`src/rtl/mem_access_arbiter_if.sv`:
```
`timescale 1ns/1ps
// Purpose : bundles the fetch port, data port, status and memory-side signals of mem_access_arbiter.
// Latency : none, wires only.
// Backpressure: requesters hold req level until their ack; the memory side has no stall path.
// Ports   : if_req/if_addr/if_ack        instruction fetch port
//           d_req/d_we/d_addr/d_wdata/d_ack  data load/store port
//           rdata/err/busy                shared completion data and status
//           mem_addr/mem_din/mem_re/mem_we/mem_dout  single-port memory connection
// slave modport = arbiter view, master modport = requesters plus memory view.
interface mem_access_arbiter_if #(
  parameter int DATA_W = 18,
  parameter int ADDR_W = 13
);
  logic              if_req;
  logic [ADDR_W-1:0] if_addr;
  logic              if_ack;
  logic              d_req;
  logic              d_we;
  logic [ADDR_W-1:0] d_addr;
  logic [DATA_W-1:0] d_wdata;
  logic              d_ack;
  logic [DATA_W-1:0] rdata;
  logic              err;
  logic              busy;
  logic [ADDR_W-1:0] mem_addr;
  logic [DATA_W-1:0] mem_din;
  logic              mem_re;
  logic              mem_we;
  logic [DATA_W-1:0] mem_dout;

  modport slave (
    input  if_req, if_addr, d_req, d_we, d_addr, d_wdata, mem_dout,
    output if_ack, d_ack, rdata, err, busy, mem_addr, mem_din, mem_re, mem_we
  );

  modport master (
    output if_req, if_addr, d_req, d_we, d_addr, d_wdata, mem_dout,
    input  if_ack, d_ack, rdata, err, busy, mem_addr, mem_din, mem_re, mem_we
  );
endinterface

```
`src/rtl/mem_access_arbiter.sv`:
```
`timescale 1ns/1ps
// Purpose : arbitrates fetch and data ports onto one single-port memory, one operation at a time.
// Latency : request sampled in IDLE at T; read acks at T+3, write or out-of-range acks at T+2.
// Backpressure: requests are level-held until ack; nothing is queued while busy.
// Ports   : clk, rst (async active-low); bus = mem_access_arbiter_if.slave carrying both
//           requester ports, rdata/err/busy and the memory address/data/enable signals.
// All outputs come straight from flops.
module mem_access_arbiter #(
  parameter int DATA_W     = 18,
  parameter int ADDR_W     = 13,
  parameter int DEPTH_LOG2 = 7
) (
  input logic              clk,
  input logic              rst,
  mem_access_arbiter_if.slave bus
);

  typedef enum logic [1:0] {IDLE, ISSUE, WAIT, DONE} state_t;

  state_t            state, state_nxt;
  logic              last_d, last_d_nxt;   // 1: data port got the most recent grant
  logic              gnt_d, gnt_d_nxt;     // port owning the current operation
  logic              we_q, we_nxt;
  logic              oor_q, oor_nxt;
  logic [ADDR_W-1:0] addr_q, addr_nxt;
  logic [DATA_W-1:0] din_q, din_nxt;
  logic              re_q, re_nxt;
  logic              wr_q, wr_nxt;
  logic              if_ack_q, if_ack_nxt;
  logic              d_ack_q, d_ack_nxt;
  logic              err_q, err_nxt;
  logic              busy_q, busy_nxt;
  logic [DATA_W-1:0] rdata_q, rdata_nxt;

  logic              sel_d;
  logic              sel_we;
  logic              sel_oor;
  logic [ADDR_W-1:0] sel_addr;

  always_comb begin
    state_nxt  = state;
    last_d_nxt = last_d;
    gnt_d_nxt  = gnt_d;
    we_nxt     = we_q;
    oor_nxt    = oor_q;
    addr_nxt   = addr_q;
    din_nxt    = din_q;
    re_nxt     = 1'b0;
    wr_nxt     = 1'b0;
    if_ack_nxt = 1'b0;
    d_ack_nxt  = 1'b0;
    err_nxt    = 1'b0;
    rdata_nxt  = rdata_q;
    sel_d      = 1'b0;
    sel_we     = 1'b0;
    sel_oor    = 1'b0;
    sel_addr   = '0;

    case (state)
      IDLE: begin
        if (bus.if_req || bus.d_req) begin
          // On a tie the port that did not win last time gets the grant.
          sel_d    = bus.d_req && (!bus.if_req || !last_d);
          sel_addr = sel_d ? bus.d_addr : bus.if_addr;
          sel_we   = sel_d && bus.d_we;
          sel_oor  = |sel_addr[ADDR_W-1:DEPTH_LOG2];
          gnt_d_nxt  = sel_d;
          last_d_nxt = sel_d;
          we_nxt     = sel_we;
          oor_nxt    = sel_oor;
          addr_nxt   = sel_addr;
          if (sel_we && !sel_oor) din_nxt = bus.d_wdata;
          // Enables are set here so they are registered high for exactly the ISSUE cycle.
          re_nxt    = !sel_we && !sel_oor;
          wr_nxt    = sel_we && !sel_oor;
          state_nxt = ISSUE;
        end
      end
      ISSUE: begin
        if (!we_q && !oor_q) begin
          state_nxt = WAIT;
        end else begin
          state_nxt  = DONE;
          if_ack_nxt = !gnt_d;
          d_ack_nxt  = gnt_d;
          err_nxt    = oor_q;
          if (oor_q) rdata_nxt = '0;
        end
      end
      WAIT: begin
        // Memory output is valid this cycle; capture it for the DONE cycle.
        state_nxt  = DONE;
        rdata_nxt  = bus.mem_dout;
        if_ack_nxt = !gnt_d;
        d_ack_nxt  = gnt_d;
      end
      DONE: begin
        state_nxt = IDLE;
      end
      default: begin
        state_nxt = IDLE;
      end
    endcase

    busy_nxt = (state_nxt != IDLE);
  end

  always_ff @(posedge clk or negedge rst) begin
    if (!rst) begin
      state    <= IDLE;
      last_d   <= 1'b0;
      gnt_d    <= 1'b0;
      we_q     <= 1'b0;
      oor_q    <= 1'b0;
      addr_q   <= '0;
      din_q    <= '0;
      re_q     <= 1'b0;
      wr_q     <= 1'b0;
      if_ack_q <= 1'b0;
      d_ack_q  <= 1'b0;
      err_q    <= 1'b0;
      busy_q   <= 1'b0;
      rdata_q  <= '0;
    end else begin
      state    <= state_nxt;
      last_d   <= last_d_nxt;
      gnt_d    <= gnt_d_nxt;
      we_q     <= we_nxt;
      oor_q    <= oor_nxt;
      addr_q   <= addr_nxt;
      din_q    <= din_nxt;
      re_q     <= re_nxt;
      wr_q     <= wr_nxt;
      if_ack_q <= if_ack_nxt;
      d_ack_q  <= d_ack_nxt;
      err_q    <= err_nxt;
      busy_q   <= busy_nxt;
      rdata_q  <= rdata_nxt;
    end
  end

  assign bus.if_ack   = if_ack_q;
  assign bus.d_ack    = d_ack_q;
  assign bus.err      = err_q;
  assign bus.busy     = busy_q;
  assign bus.rdata    = rdata_q;
  assign bus.mem_addr = addr_q;
  assign bus.mem_din  = din_q;
  assign bus.mem_re   = re_q;
  assign bus.mem_we   = wr_q;

endmodule

```
`src/flat_wrapper.sv`:
```
// flat-port wrapper written by rule: the top's interface ports become plain ports
module mem_access_arbiter_flat 
#(
  parameter int DATA_W     = 18,
  parameter int ADDR_W     = 13,
  parameter int DEPTH_LOG2 = 7
)
  (clk, rst, bus_if_req, bus_if_addr, bus_d_req, bus_d_we, bus_d_addr, bus_d_wdata, bus_mem_dout, bus_if_ack, bus_d_ack, bus_rdata, bus_err, bus_busy, bus_mem_addr, bus_mem_din, bus_mem_re, bus_mem_we);
  mem_access_arbiter_if #(.DATA_W(DATA_W), .ADDR_W(ADDR_W)) bus_i ();
  input logic clk;
  input logic rst;
  input wire logic [$bits(bus_i.if_req)-1:0] bus_if_req;
  input wire logic [$bits(bus_i.if_addr)-1:0] bus_if_addr;
  input wire logic [$bits(bus_i.d_req)-1:0] bus_d_req;
  input wire logic [$bits(bus_i.d_we)-1:0] bus_d_we;
  input wire logic [$bits(bus_i.d_addr)-1:0] bus_d_addr;
  input wire logic [$bits(bus_i.d_wdata)-1:0] bus_d_wdata;
  input wire logic [$bits(bus_i.mem_dout)-1:0] bus_mem_dout;
  output wire logic [$bits(bus_i.if_ack)-1:0] bus_if_ack;
  output wire logic [$bits(bus_i.d_ack)-1:0] bus_d_ack;
  output wire logic [$bits(bus_i.rdata)-1:0] bus_rdata;
  output wire logic [$bits(bus_i.err)-1:0] bus_err;
  output wire logic [$bits(bus_i.busy)-1:0] bus_busy;
  output wire logic [$bits(bus_i.mem_addr)-1:0] bus_mem_addr;
  output wire logic [$bits(bus_i.mem_din)-1:0] bus_mem_din;
  output wire logic [$bits(bus_i.mem_re)-1:0] bus_mem_re;
  output wire logic [$bits(bus_i.mem_we)-1:0] bus_mem_we;
  assign bus_i.if_req = bus_if_req;
  assign bus_i.if_addr = bus_if_addr;
  assign bus_i.d_req = bus_d_req;
  assign bus_i.d_we = bus_d_we;
  assign bus_i.d_addr = bus_d_addr;
  assign bus_i.d_wdata = bus_d_wdata;
  assign bus_i.mem_dout = bus_mem_dout;
  assign bus_if_ack = bus_i.if_ack;
  assign bus_d_ack = bus_i.d_ack;
  assign bus_rdata = bus_i.rdata;
  assign bus_err = bus_i.err;
  assign bus_busy = bus_i.busy;
  assign bus_mem_addr = bus_i.mem_addr;
  assign bus_mem_din = bus_i.mem_din;
  assign bus_mem_re = bus_i.mem_re;
  assign bus_mem_we = bus_i.mem_we;
  mem_access_arbiter #(.DATA_W(DATA_W), .ADDR_W(ADDR_W), .DEPTH_LOG2(DEPTH_LOG2)) u_core (.clk(clk), .rst(rst), .bus(bus_i));
endmodule
```
`config.mk`:
```
export PLATFORM = ihp-sg13g2
export DESIGN_NAME = mem_access_arbiter_flat
export DESIGN_NICKNAME = d
export VERILOG_FILES = /design/src/rtl/mem_access_arbiter_if.sv /design/src/rtl/mem_access_arbiter.sv /design/src/flat_wrapper.sv
export SDC_FILE = /design/constraint.sdc
export NUM_CORES = 1
export LEC_CHECK = 0
export ABC_AREA = 1
export ABC_CLOCK_PERIOD_IN_PS = 2100
export BUFFER_PORTS_ARGS = -buffer_cell sg13g2_buf_2
export CORE_MARGIN = 20
export CORE_UTILIZATION = 54
export CTS_BUF_LIST = sg13g2_buf_4
export CTS_CLUSTER_SIZE = 6
export DETAILED_ROUTE_END_ITERATION = 6
export PLACE_DENSITY_LB_ADDON = 0.15
export SLEW_MARGIN = 10
export SYNTH_ARGS = -nofsm -noshare
export SYNTH_HDL_FRONTEND = slang
export SYNTH_SLANG_ARGS = --single-unit
```
`constraint.sdc`:
```
create_clock -name clk -period 2.1 [get_ports clk]
set_input_delay 0.105 -clock clk [delete_from_list [all_inputs] [get_ports clk]]
set_output_delay 0.105 -clock clk [all_outputs]
set_load 0.05 [all_outputs]
```
==> run_results.csv, run 1 <==
group,metric,value,unit
placed_design,post-dp-hpwl,8360,um
die,tap_cells,0,
setup_path,crit_path_top_delay_cell,"buf_1",
timing,rsz0062_at_grt,"no",
synth,yosysSeqAreaShare,60.1,%
timing,tightest_slew,0.423,ns
synth,syn_nets,346,
clock_network,cts_sinks,60,
placed_design,place_congestion,0.565,
timing,slew_headroom,83.1,%
finish,finish.utilization,79.3,%
route,wl,11700,um
clock_network,cts_tree,"done",
finish,fin_nets,534,
setup_path,cp-start-kind,"flop",
placed_design,numPlacedInstances,411,
clock_network,cts_buffer_depth,2,
clock_network,insertion_delay,0.27,ns
setup_path,critical_path_peak_fanout,8,
setup_path,required,2.26,ns
power,power_density,602,nW/um^2
die,rows,24,
min_path,hold_end,"u_core.bus.rdata[10]",
power,ir_drop,0.00786,V
setup_path,cp.arrival,1.73,ns
global_routing,antenna_found_initial,0,
synth,synth-seq-cells,60,
global_routing,grt_use_total,8.62,%
min_path,hold_path_class,"input pin to flop",
setup_path,reg2reg_to,"u_core.bus.mem_din[15]",
outcome,status,"complete, but fails checks",
setup_path,path_cells,"nand2_2 > nand2_2 > buf_1 > nand2b_1 > nand2_1 > nand2_1 > nor2_2 > nand3_1 > buf_1 > nand2_2 > nand2_2",
route,drtIter0Drc,124,
clock_network,cts_max_level,4,
setup_path,critPathMostFrequentCell,"nand2_2",
route,remaining_drc_errors,0,
timing,fmax,636,MHz
synth,synth_area,4890,um^2
die,dieArea,18300,um^2
timing,finalHoldViolCount,0,
min_path,worstHoldStart,"bus_mem_dout[10]",
setup_path,reg2reg_depth,11,
die,core_region_area,8580,um^2
route,ant_nets,0,
power,p_leak,164,nW
route,dr.pass1.iters,4,
job,cap_viol_max_count,0,
route,metal2_length,6290,um
timing,drv_fanout,1,
route,wl_metal3,5010,um
synth,synth_cell_types,21,
route,vias,2499,
global_routing,grt_pass1_wl,16600,um
timing,tns,0,ns
setup_path,cp-end-kind,"flop",
timing,fin_crit,1.57,ns
setup_path,worstSetupPathType,"flop to flop",
die,die_w,135,um
placed_design,portBuffers,121,
timing,slew_viol_final,0,
finish,final_layout_size_suffix_gt1_share,34.5,%
clock_network,numCtsBuffers,17,
synth,yosysWarningCount,1,
route,wl_per_cell,24.9,um
global_routing,grt_max_degree,17,
setup_path,r2r_start,"u_core.last_d",
timing,post-route-period-util,74.9,%
finish,fill_cells,354,
die,io_pins,122,
min_path,holdPathStages,3,
synth,avgSynthCellArea,17.5,um^2
route,routed_via_density,5.33,
finish,area_growth,39.1,%
global_routing,grt_remaining_overflow,0,
setup_path,r2r_slack,0.53,ns
finish,num_antenna_cells,0,
finish,finalNonFillerCells,469,
clock_network,cts_root_buffer,"buf_4",
die,fp.dieH,135,um
route,routed.top_layer,"Metal4",
synth,syn_inst,279,
timing,setup_viol,0,
outcome,violations,"fanout limit",
global_routing,grt_pass1_vias,2439,
setup_path,cp_slowest_stage_delay,0.25,ns
timing,finClkSkew,0.00365,ns
route,wl_metal4,354,um
die,initial_utilization,57.0,%
clock_network,cts.clk_slew.worst_paths,0.04,ns
[placed cells by master, fill, tap and decap left out, types with 8 or more instances in the layout]
cell type      synthesis  layout
o21ai_1               24      24
nand4_1               18      18
nand2_1               59      59
buf_1                  6      24
buf_2                  0     123
nand2_2               20      20
dfrbpq_1              60      60
dlygate4sd3_1          0      37
nor2_1                 8       8
inv_1                 39      43
a21oi_1               12      12
buf_4                  3      17
[layer usage]
| metal | track usage [%] | up-vias |
|---|---|---|
| Metal1 | - | 1327 |
| Metal2 | 23.1 | 1124 |
| Metal3 | 12.7 | 48 |
| Metal4 | 0.105 | 0 |
| Metal5 | 0 | - |
[where the power goes]
part	internal (mW)	total, mW	switching [mW]
combinational	0.417	1.38	0.965
sequential	2.05	2.16	0.109
clock	0.299	0.553	0.254
total	2.77	4.09	1.33
[synthesized netlist by cell type (all sizes together)]
library cell | n | area, um^2
buf | 15 | 250
nand4 | 18 | 196
nor2b | 2 | 18.1
a21oi | 12 | 109
a22oi | 7 | 75.9
nand3b | 1 | 12.7
dfrbpq | 60 | 2940
nor2 | 10 | 79.8
inv | 39 | 212
mux2 | 2 | 36.3
o21ai | 24 | 218
nand2b | 4 | 36.3
nor3 | 1 | 9.07
a21o | 1 | 12.7
nand3 | 4 | 36.3
nand2 | 79 | 646
[worst max path at each step]
| stage | end | from | slack (ns) |
|---|---|---|---|
| 2_1_floorplan | u_core.bus.mem_din[10] | u_core.last_d | 0.98 |
| 3_3_place_gp | u_core.bus.mem_din[12] | u_core.last_d | 0.65 |
| 3_5_place_dp | u_core.bus.mem_din[13] | u_core.last_d | 0.57 |
| 4_1_cts | u_core.bus.mem_din[15] | u_core.last_d | 0.55 |
| 5_1_grt | u_core.bus.mem_din[15] | u_core.last_d | 0.41 |
| 6_report | u_core.bus.mem_din[15] | u_core.last_d | 0.53 |
[flip-flops by register name, summed over array words and instances, names as in the netlist]
register,cells
u_core.bus.if_ack,1
u_core.we_q,1
u_core.oor_q,1
u_core.bus.d_ack,1
u_core.bus.mem_we,1
u_core.bus.mem_re,1
u_core.bus.mem_addr,13
u_core.bus.err,1
u_core.bus.rdata,18
u_core.state,2
u_core.bus.mem_din,18
u_core.last_d,1
u_core.bus.busy,1
[timing repair]
action	CTS	global route
resized for setup	0	0
setup buffers	0	0
hold endpoints to repair	24	13
hold buffers	24	13
[worst max-delay path: cells and delay by family, from the launching register on]
kind,cells,cell delay (ns)
flip-flops,1,0.21
AND/OR/NAND/NOR,9,0.83
buffers and inverters,2,0.41
[stage by stage]
step	setup slack, ns	cell area, um^2	power, mW	hold WS [ns]
floorplan	0.984	4890	3.08	0.202
global placement	0.646	5930	3.48	0.270
detailed placement	0.571	5930	3.50	0.272
CTS	0.554	6590	4.09	0.000237
global route	0.414	6800	4.28	0.000486
finish	0.528	6800	4.09	0.0119
[logic make-up (layout without fill, tap and decap cells)]
| group | Yosys count | in the layout | share of synthesized area, % |
|---|---|---|---|
| AO/OA/AOI/OAI | 44 | 44 | 8.50 |
| buffers and inverters | 54 | 244 | 9.47 |
| multiplexers | 2 | 2 | 0.742 |
| AND/OR/NAND/NOR | 119 | 119 | 21.2 |
| flip-flops | 60 | 60 | 60.1 |
[layout make-up]
class | count | area, um^2 | area share [%]
clock buffers | 17 | 247 | 3.63
repair buffers | 184 | 1890 | 27.9
inverters | 39 | 212 | 3.12
multi-input cells | 165 | 1490 | 21.9
clock inverters | 4 | 21.8 | 0.320
flip-flops and latches | 60 | 2940 | 43.2
(Power assumes the default switching activity.)
==> run 2: changes to the inputs <==
Settings changed: ABC_AREA 1 to 0, ABC_CLOCK_PERIOD_IN_PS 2100 to 1650, CORE_UTILIZATION 54 to 49.
Clock period 2.1 ns to 1.65 ns, I/O delays scaled along.
==> run_results.csv, run 2 <==
group,metric,value,unit
outcome,status,"complete, but fails checks",
outcome,violations,"fanout limit",
placed_design,portBuffers,121,
synth,synth-seq-cells,60,
synth,ys.flop_type,"dfrbpq_1",
synth,synth_cell_types,24,
die,dieArea,18900,um^2
finish,final_layout_size_suffix_gt1_share,39.1,%
finish,final_common_cell,"buf_2",
route,wl_metal3,4730,um
route,ant_nets,0,
min_path,hold_end,"u_core.we_q",
power,p_leak,217,nW
global_routing,grt_pass1_vias,2256,
setup_path,reg2reg_depth,5,
setup_path,crit_path_top_delay_cell,"buf_1",
timing,finalHoldViolCount,0,
synth,syn_nets,268,
timing,setup_viol,0,
synth,synth_commonest_cells,"dfrbpq_1, mux2_1, o21ai_1",
route,remaining_drc_errors,0,
setup_path,cp.arrival,1.40,ns
timing,slew_viol_final,0,
timing,tns,0,ns
global_routing,antenna_found_initial,0,
timing,finClkSkew,0.00607,ns
timing,rsz0062_at_grt,"no",
setup_path,reg2reg_to,"u_core.bus.mem_din[5]",
route,vias,2119,
power,power_density,769,nW/um^2
setup_path,critical_path_peak_fanout,8,
setup_path,crit_path_start,"u_core.state[1]",
setup_path,r2r_start,"u_core.state[1]",
clock_network,numCtsBuffers,17,
clock_network,insertion_delay,0.28,ns
die,tap_cells,0,
route,wl,11100,um
die,io_pins,122,
synth,syn_inst,201,
setup_path,cp-start-kind,"flop",
die,die_w,137,um
setup_path,path_cells,"nor2_2 > nand4_1 > nor2_2 > buf_1 > mux2_2",
finish,num_antenna_cells,0,
synth,yosys.area.top_type,"dfrbpq_1",
clock_network,cts_max_level,4,
synth,yosysWarningCount,1,
power,ir_drop,0.00759,V
synth,avgSynthCellArea,23.1,um^2
synth,yosysMostFrequentCell,"dfrbpq_1",
global_routing,grt_max_degree,17,
global_routing,grt_remaining_overflow,0,
timing,post-route-period-util,75.3,%
clock_network,cts.clk_slew.worst_paths,0.04,ns
timing,drv_fanout,1,
setup_path,critPathMostFrequentCell,"nor2_2",
route,metal2_length,6170,um
clock_network,cts_root_buffer,"buf_4",
setup_path,r2r_slack,0.41,ns
min_path,worstHoldStart,"bus_d_we",
die,rows,25,
clock_network,cts_sinks,60,
route,routed_via_density,5.35,
job,cap_viol_max_count,0,
synth,yosysSeqAreaShare,63.3,%
route,drtIter0Drc,79,
finish,final_cell_mix,"buf_2, dfrbpq_1, mux2_1, dlygate4sd3_1, buf_1",
timing,slew_headroom,86.4,%
global_routing,grt_use_total,8.08,%
setup_path,cp_slowest_stage_delay,0.23,ns
route,wl_metal4,149,um
timing,fin_crit,1.24,ns
finish,area_growth,43.5,%
setup_path,required,1.81,ns
setup_path,cp-end-kind,"flop",
timing,tightest_slew,0.340,ns
timing,fmax,805,MHz
clock_network,cts_tree,"done",
die,fp.dieH,137,um
clock_network,cts_setup_buffers,0,
placed_design,place_congestion,0.564,
synth,yosys.area.top_type_share,63.3,%
placed_design,post-dp-hpwl,8100,um
setup_path,worstSetupPathType,"flop to flop",
finish,finish.utilization,72.8,%
synth,synth_area,4650,um^2
min_path,hold_path_class,"input pin to flop",
route,dr.pass1.iters,4,
die,initial_utilization,50.7,%
die,core_region_area,9160,um^2
global_routing,grt_pass1_wl,16500,um
clock_network,cts_buffer_depth,2,
min_path,holdPathStages,3,
route,wl_per_cell,27.9,um
synth,ys_top_cells_by_area,"dfrbpq_1, mux2_1, o21ai_1",
finish,fin_nets,461,
run 2: changes by cell type after synthesis, moves of 4 or more:
| cell | delta |
|---|---|
| a22oi_1 | -7 |
| nand2_2 | -17 |
| nor2_1 | -4 |
| inv_1 | -20 |
| buf_2 | +4 |
| a21oi_1 | -10 |
| mux2_2 | +9 |
| nand3_1 | +14 |
| mux2_1 | +35 |
| nand4_1 | -17 |
| o21ai_1 | -4 |
| buf_8 | -4 |
| nand2_1 | -54 |
run 2: how the worst max path moves through the flow:
stage	end	slack, ns	cells past startpoint
floorplan	u_core.bus.mem_din[10]	0.70	6
detailed placement	u_core.bus.mem_din[5]	0.40	5
global placement	u_core.bus.mem_din[5]	0.45	5
finish	u_core.bus.mem_din[5]	0.41	5
CTS	u_core.bus.mem_din[5]	0.39	5
global route	u_core.bus.mem_din[15]	0.33	5
run 2: layout make-up:
| class | count | area, um^2 |
|---|---|---|
| inverter | 19 | 103 |
| sequential | 60 | 2940 |
| clock buffer | 17 | 247 |
| clock inverter | 4 | 21.8 |
| fill | 367 | 2490 |
| timing repair buffer | 184 | 1890 |
| multi-input combinational | 112 | 1460 |
run 2: power by group:
part / internal (mW) / total, mW / switching, mW
combinational: 0.612 / 1.69 / 1.08
sequential: 2.57 / 2.71 / 0.140
clock: 0.380 / 0.717 / 0.337
run 2: worst max-delay path, delay by kind of cell (launching register included):
family,cells,cell delay (ns)
buf+inv,1,0.23
mux,1,0.22
flops,1,0.20
simple gates,3,0.48
run 2: layer usage:
layer / GRT usage, % / vias to the layer above / part of all wire [%]
Metal1: - / 1117 / -
Metal2: 21.0 / 982 / 56
Metal3: 12.4 / 20 / 43
Metal4: 0.0245 / 0 / 1.3
Metal5: 0 / - / 0
run 2: kinds of logic (layout without fill, tap and decap cells):
group           Yosys count  after routing  synth area share, %
buf+inv                  29            224                 5.27
compound gates           22             22                 4.30
flops                    60             60                 63.3
simple gates             44             44                 8.86
mux                      46             46                 18.3
run 2: repair_timing:
item	CTS	global route
endpoints found under the setup margin	0	0
resized for setup	0	0
hold endpoints to repair	36	3
hold buffers	34	3
run 2: stage by stage:
step	total power [mW]	cell area, um^2	hold WS [ns]	setup WS [ns]	cells
global route	5.34	6670	0.00725	0.331	396
floorplan	3.85	4650	0.180	0.695	201
finish	5.12	6670	0.0158	0.408	396
global placement	4.35	5800	0.257	0.447	338
detailed placement	4.39	5800	0.263	0.403	338
CTS	5.15	6620	0.00133	0.395	393
==> run 3: changes to the inputs <==
Settings changed: ABC_CLOCK_PERIOD_IN_PS 1650 to 1290.
Clock period 1.65 ns to 1.29 ns, I/O delays scaled along.
==> run_results.csv, run 3 (synthesized netlist as in run 2, its figures left out) <==
group,metric,value,unit
die,dieArea,18900,um^2
global_routing,grt_pass1_wl,16700,um
finish,fin_nets,465,
clock_network,cts_setup_buffers,0,
setup_path,required,1.45,ns
power,combPwrFrac,33.3,%
power,pwr-share-seq,52.9,%
power,p_int,4.57,mW
route,vias,2102,
global_routing,grt_remaining_overflow,0,
global_routing,grt_busiest_layer,"Metal2",
placed_design,numPlacedInstances,341,
placed_design,post-dp-hpwl,8150,um
clock_network,cts.clk_slew.worst_paths,0.04,ns
setup_path,reg2reg_depth,5,
die,die_w,137,um
timing,rsz0062_at_grt,"no",
timing,tns,0,ns
global_routing,grt_util_metal2,22.0,%
outcome,status,"complete, but fails checks",
route,drtIter0Drc,90,
finish,final_common_cell,"buf_2",
finish,finalNonFillerCells,400,
timing,tightest_slew,0.228,ns
die,fp.dieH,137,um
die,core_region_area,9160,um^2
setup_path,cp-start-kind,"flop",
die,tap_cells,0,
route,wl,11100,um
clock_network,insertion_delay,0.28,ns
power,p_leak,210,nW
global_routing,grt_use_total,8.26,%
die,io_pins,122,
clock_network,cts_buffer_depth,2,
finish,final_cell_mix,"buf_2, dfrbpq_1, dlygate4sd3_1",
clock_network,cts_tree,"done",
finish,finish.utilization,73.2,%
finish,final_layout_size_suffix_gt1_share,39.0,%
power,power,6.56,mW
route,wl_per_cell,27.8,um
route,dr.pass1.iters,4,
power,clock_power_share,13.8,%
timing,finalHoldViolCount,0,
clock_network,ctsHoldBuffers,38,
timing,post-route-period-util,93.6,%
timing,fmax,829,MHz
finish,area_growth,44.4,%
global_routing,antenna_found_initial,0,
outcome,violations,"fanout limit",
timing,fin_ws,0.0830,ns
clock_network,numCtsBuffers,17,
timing,slew_headroom,90.9,%
job,cap_viol_max_count,0,
setup_path,cp-end-kind,"flop",
power,ir_drop,0.00712,V
power,p_sw,2.00,mW
global_routing,metal3_usage,12.2,%
clock_network,cts_resized,0,
clock_network,cts_sinks,60,
timing,hold_slack,0.0239,ns
timing,setup_viol,0,
timing,finClkSkew,0.00800,ns
min_path,holdPathStages,3,
die,initial_utilization,50.7,%
route,routed_via_density,5.26,
die,rows,25,
global_routing,metal4_usage,0,%
placed_design,pre_cts_slack,0.108,ns
route,ant_nets,0,
power,switching_share,30.4,%
finish,design_area,6710,um^2
setup_path,worstSetupPathType,"flop to flop",
setup_path,cp.arrival,1.36,ns
global_routing,grt_max_degree,17,
timing,drv_fanout,1,
finish,num_antenna_cells,0,
timing,fin_crit,1.21,ns
setup_path,critical_path_peak_fanout,8,
placed_design,portBuffers,121,
timing,slew_viol_final,0,
route,remaining_drc_errors,0,
power,power_density,979,nW/um^2
placed_design,place_area,5820,um^2
global_routing,grt_pass1_vias,2247,
placed_design,place_congestion,0.562,
min_path,hold_path_class,"input pin to flop",
clock_network,cts_root_buffer,"buf_4",
clock_network,cts_max_level,4,
[run 3: cell types whose count changed in the layout (fill, tap and decap cells not counted)]
cell	previous run	this run
dlygate4sd3_1	37	38
buf_2	123	124
buf_1	24	26
[run 3: worst max-delay path: stages, from the launching register on]
cell and delay (ns):
dfrbpq_1 0.20, nor2_2 0.10, nand4_1 0.18, nor2_2 0.21, buf_2 0.20, mux2_2 0.21
[run 3: power by group through the flow]
stage | registers, mW | logic (mW) | clock network [mW]
after global routing | 3.52 | 2.33 | 0.997
after global placement | 3.49 | 2.08 | 0
final | 3.48 | 2.19 | 0.903
after floorplan | 4.24 | 0.682 | 0
after detailed placement | 3.50 | 2.11 | 0
after CTS | 3.48 | 2.18 | 0.925
[run 3: cell type report]
class / count / area, um^2
Sequential cell: 60 / 2940
Clock inverter: 4 / 21.8
Timing Repair Buffer: 188 / 1930
Inverter: 19 / 103
Multi-Input combinational cell: 112 / 1460
Clock buffer: 17 / 247
Fill cell: 399 / 2450
[run 3: path summary, 6_finish.rpt]
check / startpoint / to / slack, ns
max in group asynchronous: rst / u_core.bus.mem_we / 0.49
min: bus_d_req / u_core.we_q / 0.02
max reg2reg: u_core.state[1] / u_core.bus.mem_din[5] / 0.08
max: u_core.state[1] / u_core.bus.mem_din[5] / 0.08
min reg2reg: u_core.bus.rdata[1] / u_core.bus.rdata[1] / 0.29
min in group asynchronous: rst / u_core.bus.mem_addr[5] / 0.36
[run 3: metal layers]
metal,part of all wire [%],vias to the layer above,wire length [um]
Metal5,0,-,0
Metal4,0.50,0,56
Metal2,59,948,6520
Metal3,41,20,4560
Metal1,-,1134,-
